### config.mk
export PLATFORM = asap7
export DESIGN_NAME = simple_if_rd_arb
export DESIGN_NICKNAME = d
export VERILOG_FILES = /design/src/rtl/simple_if_rd_arb.sv
export SDC_FILE = /design/constraint.sdc
export NUM_CORES = 1
export LEC_CHECK = 0
export BUFFER_PORTS_ARGS = -buffer_cell BUFx2_ASAP7_75t_R
export CORE_AREA = 1 1 9.6 9.8
export CORNER = BC
export CTS_BUF_LIST = BUFx2_ASAP7_75t_R
export CTS_CLUSTER_DIAMETER = 20
export DETAILED_ROUTE_END_ITERATION = 8
export DIE_AREA = 0 0 10.6 10.8
export GPL_ROUTABILITY_DRIVEN = 0
export PLACE_DENSITY = 0.57
export SYNTH_ARGS = -nofsm -noshare
export SYNTH_HDL_FRONTEND = slang
export SYNTH_SLANG_ARGS = --single-unit
### constraint.sdc
# times in ps, capacitances in fF
create_clock -name i_clk -period 510 [get_ports i_clk]
set_input_delay 0 -clock i_clk [delete_from_list [all_inputs] [get_ports i_clk]]
set_output_delay 0 -clock i_clk [all_outputs]
set_load 1 [all_outputs]
### src/rtl/simple_if_rd_arb.sv
// Round-robin read arbiter: NUM_REQ requesters share one simple-bus read slave,
// one outstanding transaction at a time, with a watchdog for silent slaves.
module simple_if_rd_arb #(
    parameter int NUM_REQ        = 4,
    parameter int ADDR_BIT_WIDTH = 2,
    parameter int DATA_BIT_WIDTH = 8,
    parameter int TIMEOUT_CYCLES = 16
) (
    input  logic                              i_clk,
    input  logic                              i_sync_rst,
    input  logic [NUM_REQ-1:0]                i_req,
    input  logic [NUM_REQ*ADDR_BIT_WIDTH-1:0] i_addr,
    output logic [NUM_REQ-1:0]                o_ack,
    output logic [NUM_REQ-1:0]                o_rd_vld,
    output logic [DATA_BIT_WIDTH-1:0]         o_rd_data,
    output logic                              o_rd_err,
    output logic                              o_busy,
    output logic                              o_rd_req,
    output logic [ADDR_BIT_WIDTH-1:0]         o_addr,
    input  logic [DATA_BIT_WIDTH-1:0]         i_rd_data,
    input  logic                              i_rd_vld
);

    localparam int PTR_W = $clog2(NUM_REQ);
    localparam int CNT_W = (TIMEOUT_CYCLES > 0) ? $clog2(TIMEOUT_CYCLES + 1) : 1;
    localparam logic [CNT_W-1:0] CNT_LAST =
        CNT_W'((TIMEOUT_CYCLES > 0) ? TIMEOUT_CYCLES - 1 : 0);
    localparam logic [CNT_W-1:0] CNT_MAX = '1;
    localparam logic [PTR_W-1:0] PTR_LAST = PTR_W'(NUM_REQ - 1);

    typedef enum logic [1:0] {
        IDLE,
        ISSUE,
        WAIT
    } state_t;

    state_t                    state, state_nxt;
    logic [PTR_W-1:0]          ptr, ptr_nxt;
    logic [PTR_W-1:0]          grant, grant_nxt;
    logic [CNT_W-1:0]          cnt, cnt_nxt;
    logic [NUM_REQ-1:0]        ack_nxt;
    logic [NUM_REQ-1:0]        rd_vld_nxt;
    logic [DATA_BIT_WIDTH-1:0] rd_data_nxt;
    logic                      rd_err_nxt;
    logic                      busy_nxt;
    logic                      rd_req_nxt;
    logic [ADDR_BIT_WIDTH-1:0] addr_nxt;

    logic                      found;
    logic [PTR_W-1:0]          pick;
    logic [PTR_W-1:0]          ptr_after;
    logic [ADDR_BIT_WIDTH-1:0] pick_addr;

    function automatic logic [NUM_REQ-1:0] onehot(input logic [PTR_W-1:0] idx);
        onehot      = '0;
        onehot[idx] = 1'b1;
    endfunction

    // First active requester at or above ptr, wrapping around.
    always_comb begin
        found     = 1'b0;
        pick      = '0;
        pick_addr = '0;
        for (int i = 0; i < NUM_REQ; i++) begin
            if (!found && i_req[(int'(ptr) + i) % NUM_REQ]) begin
                found     = 1'b1;
                pick      = PTR_W'((int'(ptr) + i) % NUM_REQ);
                pick_addr = i_addr[((int'(ptr) + i) % NUM_REQ) * ADDR_BIT_WIDTH +: ADDR_BIT_WIDTH];
            end
        end
        ptr_after = (pick == PTR_LAST) ? '0 : pick + PTR_W'(1);
    end

    always_comb begin
        state_nxt   = state;
        ptr_nxt     = ptr;
        grant_nxt   = grant;
        cnt_nxt     = cnt;
        ack_nxt     = '0;
        rd_vld_nxt  = '0;
        rd_data_nxt = o_rd_data;
        rd_err_nxt  = o_rd_err;
        rd_req_nxt  = 1'b0;
        addr_nxt    = o_addr;
        case (state)
            IDLE: begin
                if (found) begin
                    state_nxt  = ISSUE;
                    grant_nxt  = pick;
                    ptr_nxt    = ptr_after;
                    addr_nxt   = pick_addr;
                    ack_nxt    = onehot(pick);
                    rd_req_nxt = 1'b1;
                end
            end
            ISSUE: begin
                state_nxt = WAIT;
                cnt_nxt   = '0;
            end
            WAIT: begin
                if (i_rd_vld) begin
                    state_nxt   = IDLE;
                    rd_vld_nxt  = onehot(grant);
                    rd_data_nxt = i_rd_data;
                    rd_err_nxt  = 1'b0;
                end else if (TIMEOUT_CYCLES > 0 && cnt == CNT_LAST) begin
                    state_nxt   = IDLE;
                    rd_vld_nxt  = onehot(grant);
                    rd_data_nxt = '0;
                    rd_err_nxt  = 1'b1;
                end else if (cnt != CNT_MAX) begin
                    cnt_nxt = cnt + CNT_W'(1);
                end
            end
            default: state_nxt = IDLE;
        endcase
        busy_nxt = (state_nxt != IDLE);
    end

    always_ff @(posedge i_clk) begin
        if (i_sync_rst) begin
            state     <= IDLE;
            ptr       <= '0;
            grant     <= '0;
            cnt       <= '0;
            o_ack     <= '0;
            o_rd_vld  <= '0;
            o_rd_data <= '0;
            o_rd_err  <= 1'b0;
            o_busy    <= 1'b0;
            o_rd_req  <= 1'b0;
            o_addr    <= '0;
        end else begin
            state     <= state_nxt;
            ptr       <= ptr_nxt;
            grant     <= grant_nxt;
            cnt       <= cnt_nxt;
            o_ack     <= ack_nxt;
            o_rd_vld  <= rd_vld_nxt;
            o_rd_data <= rd_data_nxt;
            o_rd_err  <= rd_err_nxt;
            o_busy    <= busy_nxt;
            o_rd_req  <= rd_req_nxt;
            o_addr    <= addr_nxt;
        end
    end

endmodule

==> results of run 1 <==
-- routing by layer --
layer  GRT usage  wire length [µm]
M2        0.1053               176
M3       0.09504               199
M4       0.02282                39
M5       0.01925                21
M6             0                 0
M7             0                 0
-- cell usage in the layout (no fill, tap or decap), types with 5 or more instances in the layout --
cell,netlist,final
BUFx2,5,78
INVx1,36,36
DFFHQNx1,32,32
OA21x2,19,19
AO21x1,16,16
NOR2x1,16,16
NAND2x1,14,14
AND2x2,12,12
AND3x1,7,7
AOI21x1,5,5
-- power by group --
part | internal [mW] | leakage [nW] | switching [mW]
Combinational | 0.0379 | 13.3 | 0.0318
Sequential | 0.105 | 5.22 | 0.00854
Clock | 0.0155 | 0.332 | 0.0334
Total | 0.158 | 18.9 | 0.0737
-- worst max-delay path: stages (launching register included) --
cell      delay (ps)
DFFHQNx1          75
INVx2             30
OA211x2           39
AO21x1            18
AO221x1           21
OA21x2            16
-- registers in the layout, indices dropped and copies added, names as in the netlist --
register	count
o_rd_err	1
o_rd_req	1
o_rd_vld	4
o_rd_data	8
state	2
cnt	5
grant	2
o_ack	4
ptr	2
o_addr	2
o_busy	1
-- area by class of cell --
class,count,area (µm²)
Fill cell,418,42.31
Multi-Input combinational cell,125,12.70
Sequential cell,32,9.331
Timing Repair Buffer,73,5.322
Tap cell,64,1.866
Inverter,37,1.633
Clock buffer,5,0.3645
Clock inverter,3,0.1895
-- stage by stage --
stage | worst slack, ps | std cells | util | total power [mW] | hold slack, ps
after floorplan | 339.5 | 205 | - | 0.1746 | 7.561
after global placement | 309.3 | 301 | 0.3888 | 0.1828 | 25.07
after detailed placement | 307.8 | 301 | 0.3888 | 0.1829 | 25.67
after CTS | 310.6 | 337 | 0.4241 | 0.2335 | 0.06274
after global routing | 306.0 | 339 | 0.4260 | 0.2405 | 0.2820
final | 312.0 | 339 | 0.4260 | 0.2318 | 1.116
-- synth_stat cells --
cell type	number
OA21x2	19
AND3x1	7
OA222x2	1
OA211x2	4
OR4x1	3
OAI22x1	1
AO32x1	1
AO21x1	16
NAND2x1	14
INVx1	36
AND4x2	1
OAI21x1	3
BUFx2	5
OR5x1	2
AND2x2	12
NAND2x2	1
INVx2	1
BUFx3	1
NOR2x2	1
NOR3x1	1
AND3x2	2
OA22x2	1
AND2x4	1
XNOR2x2	1
OR2x6	1
AO221x1	2
NAND3x1	1
DFFHQNx1	32
AND4x1	2
AOI21x1	5
AOI221x1	1
OR2x2	1
OR3x1	4
BUFx4f	1
BUFx6f	4
NOR2x1	16
-- worst max-delay path by stage --
stage | from | to
3_3_place_gp | ptr[0] | o_addr[0]
2_1_floorplan | ptr[0] | ptr[1]
6_report | ptr[0] | o_addr[0]
5_1_grt | ptr[0] | o_addr[0]
4_1_cts | ptr[0] | o_addr[0]
3_5_place_dp | ptr[0] | o_addr[0]
-- cells by family (layout without fill, tap and decap cells) --
family / Yosys count / after routing / synth area share
xor gates and xnor gates: 1 / 1 / 0.006463
buffers and inverters: 48 / 118 / 0.1122
DFF: 32 / 32 / 0.3760
and+or+nand+nor: 70 / 70 / 0.2709
AOI/OAI and AO/OA: 54 / 54 / 0.2344
==> metrics.cfg, run 1 <==
[outcome]
outcome=complete, no violations

[drt]
routedWlPerCell_um=1.286
drc=0
num_vias=1807
drt_wl_total_um=436
first_iter_violations=43
dr.pass1.iters=3
ant_nets=0
vias_per_cell=5.330

[timing]
period_minus_slack_ps=198.0
relSlewSlack=0.7363
setup_viol=0
report.final.hold_viol_count=0
fin_crit_sh=0.3883
drv_slew=0
tns_ps=0
clock_skew_ps=4.217
fmax_mhz=5050
rsz0062_at_grt=false
worstMarginPinSlew_ps=84.37

[clocking]
cts_resized=0
hold_buffers=28
clock-sinks=32
clock_path_buffers=2
cts_buffers=5
clkLatencyLatePin_ps=38
cts_tree=done
cts_root_buf=BUFx2
path_clk_slew_ps=24
cts_setup_buffers=0
htree_levels=2

[setup_path]
crit_path_start_kind=flop
required_ps=551
rr_endpoint=o_addr[0]
end_kind=flop
arrival_ps=239
crit_type=flop to flop
reg2reg_from=ptr[0]
critPathMaxFanout=16
r2r_cells=5
reg2reg_slack_ps=312

[synthesis]
ys_seq_area_frac=0.3760
yosys.area.top_type_share=0.3760
avgSynthCellArea_um2=0.1210
synth_cell_type_count=36
syn_nets=228
syn_inst=205
ys_seq_elements=32
synth.largest_area_cell=DFFHQNx1
synth_area_um2=24.82
synth_area_leaders=DFFHQNx1, OA21x2, INVx1
yosys_warnings=1

[floorplanning]
ioPinCount=44
rows=32
die_h_um=10.80
die-area_um2=114.5
core_um2=73.72
dieWidth_um=10.60
initial_core_util=0.3366

[global_route]
grt_pass1_vias=1799
grt_pass1_wl_um=734
grt.total_usage=0.04947
grt_max_degree=20
grt.overflow.total=0

[cells_and_area]
n_antenna_cell=0
design_area_um2=31.41
syn_to_final_growth_pct=26.56
nets=297
final_layout_size_suffix_gt1_frac=0.4655

[flow_run]
maxCapViolations=0

[min_path]
hold_end=grant[0]
whs_path_depth=3
hold_path_startpoint=i_sync_rst
hold_class=input port to flop

[pwr]
p_leak_nw=18.87
power_density_mw_per_mm2=7382
peakVddDrop_v=0.001564

[placed_design]
dpl_cell_area_um2=28.66
hpwl_um=316.2
io_buffers=43

No activity file was read; power rests on OpenSTA's default activity.
==> run 2: changes to the inputs <==
==> constraint.sdc (replaced) <==
# times in ps, capacitances in fF
create_clock -name i_clk -period 196 [get_ports i_clk]
set_input_delay 0 -clock i_clk [delete_from_list [all_inputs] [get_ports i_clk]]
set_output_delay 0 -clock i_clk [all_outputs]
set_load 1 [all_outputs]
==> metrics.cfg, run 2 (synthesized netlist as in run 1, its figures left out) <==
[pwr]
p_leak_nw=19.06
power_uw=606.0
power_density_mw_per_mm2=19190
peakVddDrop_v=0.003902

[clocking]
htree_levels=2
cts_buffers=5
cts_tree=done
hold_buffers=28
cts_root_buf=BUFx2
clkLatencyLatePin_ps=38
clock_path_buffers=2
cts_resized=0
clock-sinks=32
path_clk_slew_ps=25
cts_setup_buffers=0

[cells_and_area]
final_common_cell=BUFx2
reg_top3=o_rd_data x8, cnt x5
layout_common_cells=BUFx2, INVx1, DFFHQNx1, OA21x2
n_antenna_cell=0
regMostFlops=o_rd_data
design_area_um2=31.58
final_layout_size_suffix_gt1_frac=0.4693
syn_to_final_growth_pct=27.26
largest_reg_flops=8
nets=299

[setup_path]
end_kind=flop
critPathBufInv=2
critical-path-slowest-cell=DFFHQNx1
crit_type=flop to flop
crit_chain=INVx1 > AND3x1 > NAND2x1 > OA21x2 > NOR2x1 > BUFx2
cpPeakStageDelay_ps=51
required_ps=225
reg2reg_slack_ps=17
critPathMaxFanout=9
arrival_ps=208
crit_path_start_kind=flop
crit_family=simple AND/OR/NAND/NOR gates

[floorplanning]
ioPinCount=44
rows=32
core_um2=73.72
die_h_um=10.80
initial_core_util=0.3366
die-area_um2=114.5
dieWidth_um=10.60

[outcome]
violations=negative hold slack
outcome=finished with violations

[timing]
worst_slack_ps=17.08
period_minus_slack_ps=178.9
tns_ps=0
fmax_mhz=5589
worstMarginPinSlew_ps=74.06
setup_viol=0
rsz0062_at_grt=false
report.final.hold_viol_count=1
clock_skew_ps=4.093
fin_crit_sh=0.9128
fin_hold_ws_ps=-0.1132
drv_slew=0
relSlewSlack=0.7686

[drt]
vias_per_cell=5.361
dr.pass1.iters=4
ant_nets=0
dr_wl_m4_um=41
drc=0
m2Wirelength_um=171
first_iter_violations=26
m3_length_um=196
routedWlPerCell_um=1.261
num_vias=1828
drt_wl_total_um=430

[placed_design]
io_buffers=43
dpl_cell_area_um2=28.93
dp_slack_ps=25.26
hpwl_um=318.5

[global_route]
grt_pass1_vias=1750
grt_pass1_wl_um=726
grt.total_usage=0.04884
grt_max_degree=20
grt.overflow.total=0

[min_path]
hold_class=input port to flop

[flow_run]
maxCapViolations=0

-- run 2: cell types whose count changed in the layout (fill, tap and decap cells not counted), sizes merged --
cell,change
BUF,+2
-- run 2: path summary, 6_finish.rpt --
kind         startpoint           end  depth (start not counted)
min          i_sync_rst      grant[0]                          3
max reg2reg    state[1]  o_rd_data[0]                          6
max            state[1]  o_rd_data[0]                          6
min reg2reg      cnt[3]        cnt[3]                          1
-- run 2: through the flow --
step | hold slack [ps] | instances | util
final | -0.1132 | 341 | 0.4284
after global routing | 1.330 | 341 | 0.4284
after CTS | 0.3867 | 340 | 0.4274
after detailed placement | 25.24 | 304 | 0.3924
after global placement | 25.00 | 304 | 0.3924
after floorplan | 7.561 | 205 | -
-- run 2: report_power, final --
part | switching (mW) | internal (mW) | total [mW]
Sequential | 0.0165 | 0.272 | 0.289
Combinational | 0.0893 | 0.103 | 0.192
Clock | 0.0858 | 0.0394 | 0.125
Total | 0.192 | 0.414 | 0.606
-- run 2: tightest hold or removal path, stage by stage --
cell	delay [ps]
BUFx2	10
BUFx2	29
AOI21x1	10
-- run 2: final cells by class --
cell class	instances	area (µm²)
clock inverter	3	0.1750
multi-input combinational	125	12.70
fill	406	42.14
clock buffer	5	0.3645
inverter	37	1.633
sequential	32	9.331
tap	64	1.866
timing repair buffer	75	5.511
-- run 2: metal layers --
layer	up-vias	track usage	part of all wire
M7	-	0	0
M6	0	0	0
M5	0	0.01774	0.049
M4	21	0.02282	0.095
M3	68	0.09223	0.46
M2	927	0.1066	0.40
M1	812	-	-
==> run 3: changes to the inputs <==
--- a/config.mk
+++ b/config.mk
@@ -8,7 +8,6 @@
 export BUFFER_PORTS_ARGS = -buffer_cell BUFx2_ASAP7_75t_R
 export CORE_AREA = 1 1 9.6 9.8
 export CORNER = BC
-export CTS_BUF_LIST = BUFx2_ASAP7_75t_R
 export CTS_CLUSTER_DIAMETER = 20
 export DETAILED_ROUTE_END_ITERATION = 8
 export DIE_AREA = 0 0 10.6 10.8
==> metrics.cfg, run 3 (synthesized netlist as in run 1, its figures left out) <==
[outcome]
outcome=complete, no violations

[clocking]
hold_buffers=28
clkLatencyLatePin_ps=38
cts_tree=done
clock_path_buffers=2
cts_resized=0
cts_buffers=5
htree_levels=2
path_clk_slew_ps=25
cts_setup_buffers=0
clock-sinks=32
cts_root_buf=BUFx2

[pwr]
power_density_mw_per_mm2=21320
peakVddDrop_v=0.003635
p_leak_nw=19.47
seqPwrFrac=0.424
p_int_uw=489.6
clockPowerShare=0.294
combPwrFrac=0.281
p_sw_uw=190.9
p_sw_frac=0.2806

[global_route]
grt_pass1_wl_um=729
grt.overflow.total=0
grt.total_usage=0.04896
grt_pass1_vias=1765
grt_max_degree=20

[timing]
worst_slack_ps=17.99
rsz0062_at_grt=false
worstMarginPinSlew_ps=73.67
setup_viol=0
period_minus_slack_ps=178.0
fmax_mhz=5618
drv_slew=0
fin_hold_ws_ps=0.2563
fin_crit_sh=0.9082
report.final.hold_viol_count=0
clock_skew_ps=3.912
relSlewSlack=0.7698
tns_ps=0

[floorplanning]
die_h_um=10.80
initial_core_util=0.3366
ioPinCount=44
dieWidth_um=10.60
core_um2=73.72
die-area_um2=114.5
rows=32

[cells_and_area]
regMostFlops=o_rd_data
n_antenna_cell=0
nets=298
largest_reg_flops=8
layout_common_cells=BUFx2, INVx1, DFFHQNx1, OA21x2
reg_top3=o_rd_data x8, cnt x5
fin_cells=340
final_layout_size_suffix_gt1_frac=0.4674
syn_to_final_growth_pct=28.61
final_common_cell=BUFx2

[drt]
dr.pass1.iters=4
vias_per_cell=5.365
drc=0
routedWlPerCell_um=1.265
first_iter_violations=22
num_vias=1824
ant_nets=0
drt_wl_total_um=430

[setup_path]
crit_path_start_kind=flop
required_ps=226
arrival_ps=208
end_kind=flop
critPathMaxFanout=9
crit_type=flop to flop
r2r_cells=6

[placed_design]
dp_slack_ps=25.26
dp_cells=304
hpwl_um=318.5
io_buffers=43

[flow_run]
maxCapViolations=0

[min_path]
hold_class=input port to flop
whs_path_depth=3

[run 3: final timing paths]
check,from,to,slack [ps]
max,state[1],o_rd_data[7],18
min,i_sync_rst,grant[0],0.3
max reg2reg,state[1],o_rd_data[7],18
min reg2reg,cnt[3],cnt[3],36
[run 3: through the flow]
step	cell area [µm²]	utilization	power, mW
2_1_floorplan	24.82	-	0.4542
3_3_place_gp	28.93	0.3924	0.4811
3_5_place_dp	28.93	0.3924	0.4807
4_1_cts	31.92	0.4330	0.6842
5_1_grt	31.92	0.4330	0.7016
6_report	31.92	0.4330	0.6806
[run 3: critical path, stage by stage, from the launching register on]
cell	delay (ps)
DFFHQNx1	52
INVx1	18
NAND2x1	28
NOR2x2	25
OA21x2	24
NOR2x1	7
BUFx2	14
[run 3: metal layers]
layer  global-route usage  wire, µm
M4                0.02282        42
M7                      0         0
M2                 0.1063       170
M5                0.01774        22
M6                      0         0
M3                0.09308       194
[run 3: layout make-up]
type | count | area [µm²]
tap | 64 | 1.866
multi-input combinational | 125 | 12.70
sequential | 32 | 9.331
clock buffer | 8 | 0.9477
inverter | 37 | 1.633
timing repair buffer | 74 | 5.438
fill | 407 | 41.80
[run 3: power by group through the flow]
| stage | combinational [mW] | clock [mW] | sequential [mW] |
|---|---|---|---|
| final | 0.191 | 0.200 | 0.289 |
| after global routing | 0.201 | 0.210 | 0.290 |
| after CTS | 0.193 | 0.203 | 0.289 |
| after detailed placement | 0.182 | 0 | 0.299 |
| after global placement | 0.182 | 0 | 0.299 |
| after floorplan | 0.161 | 0 | 0.293 |
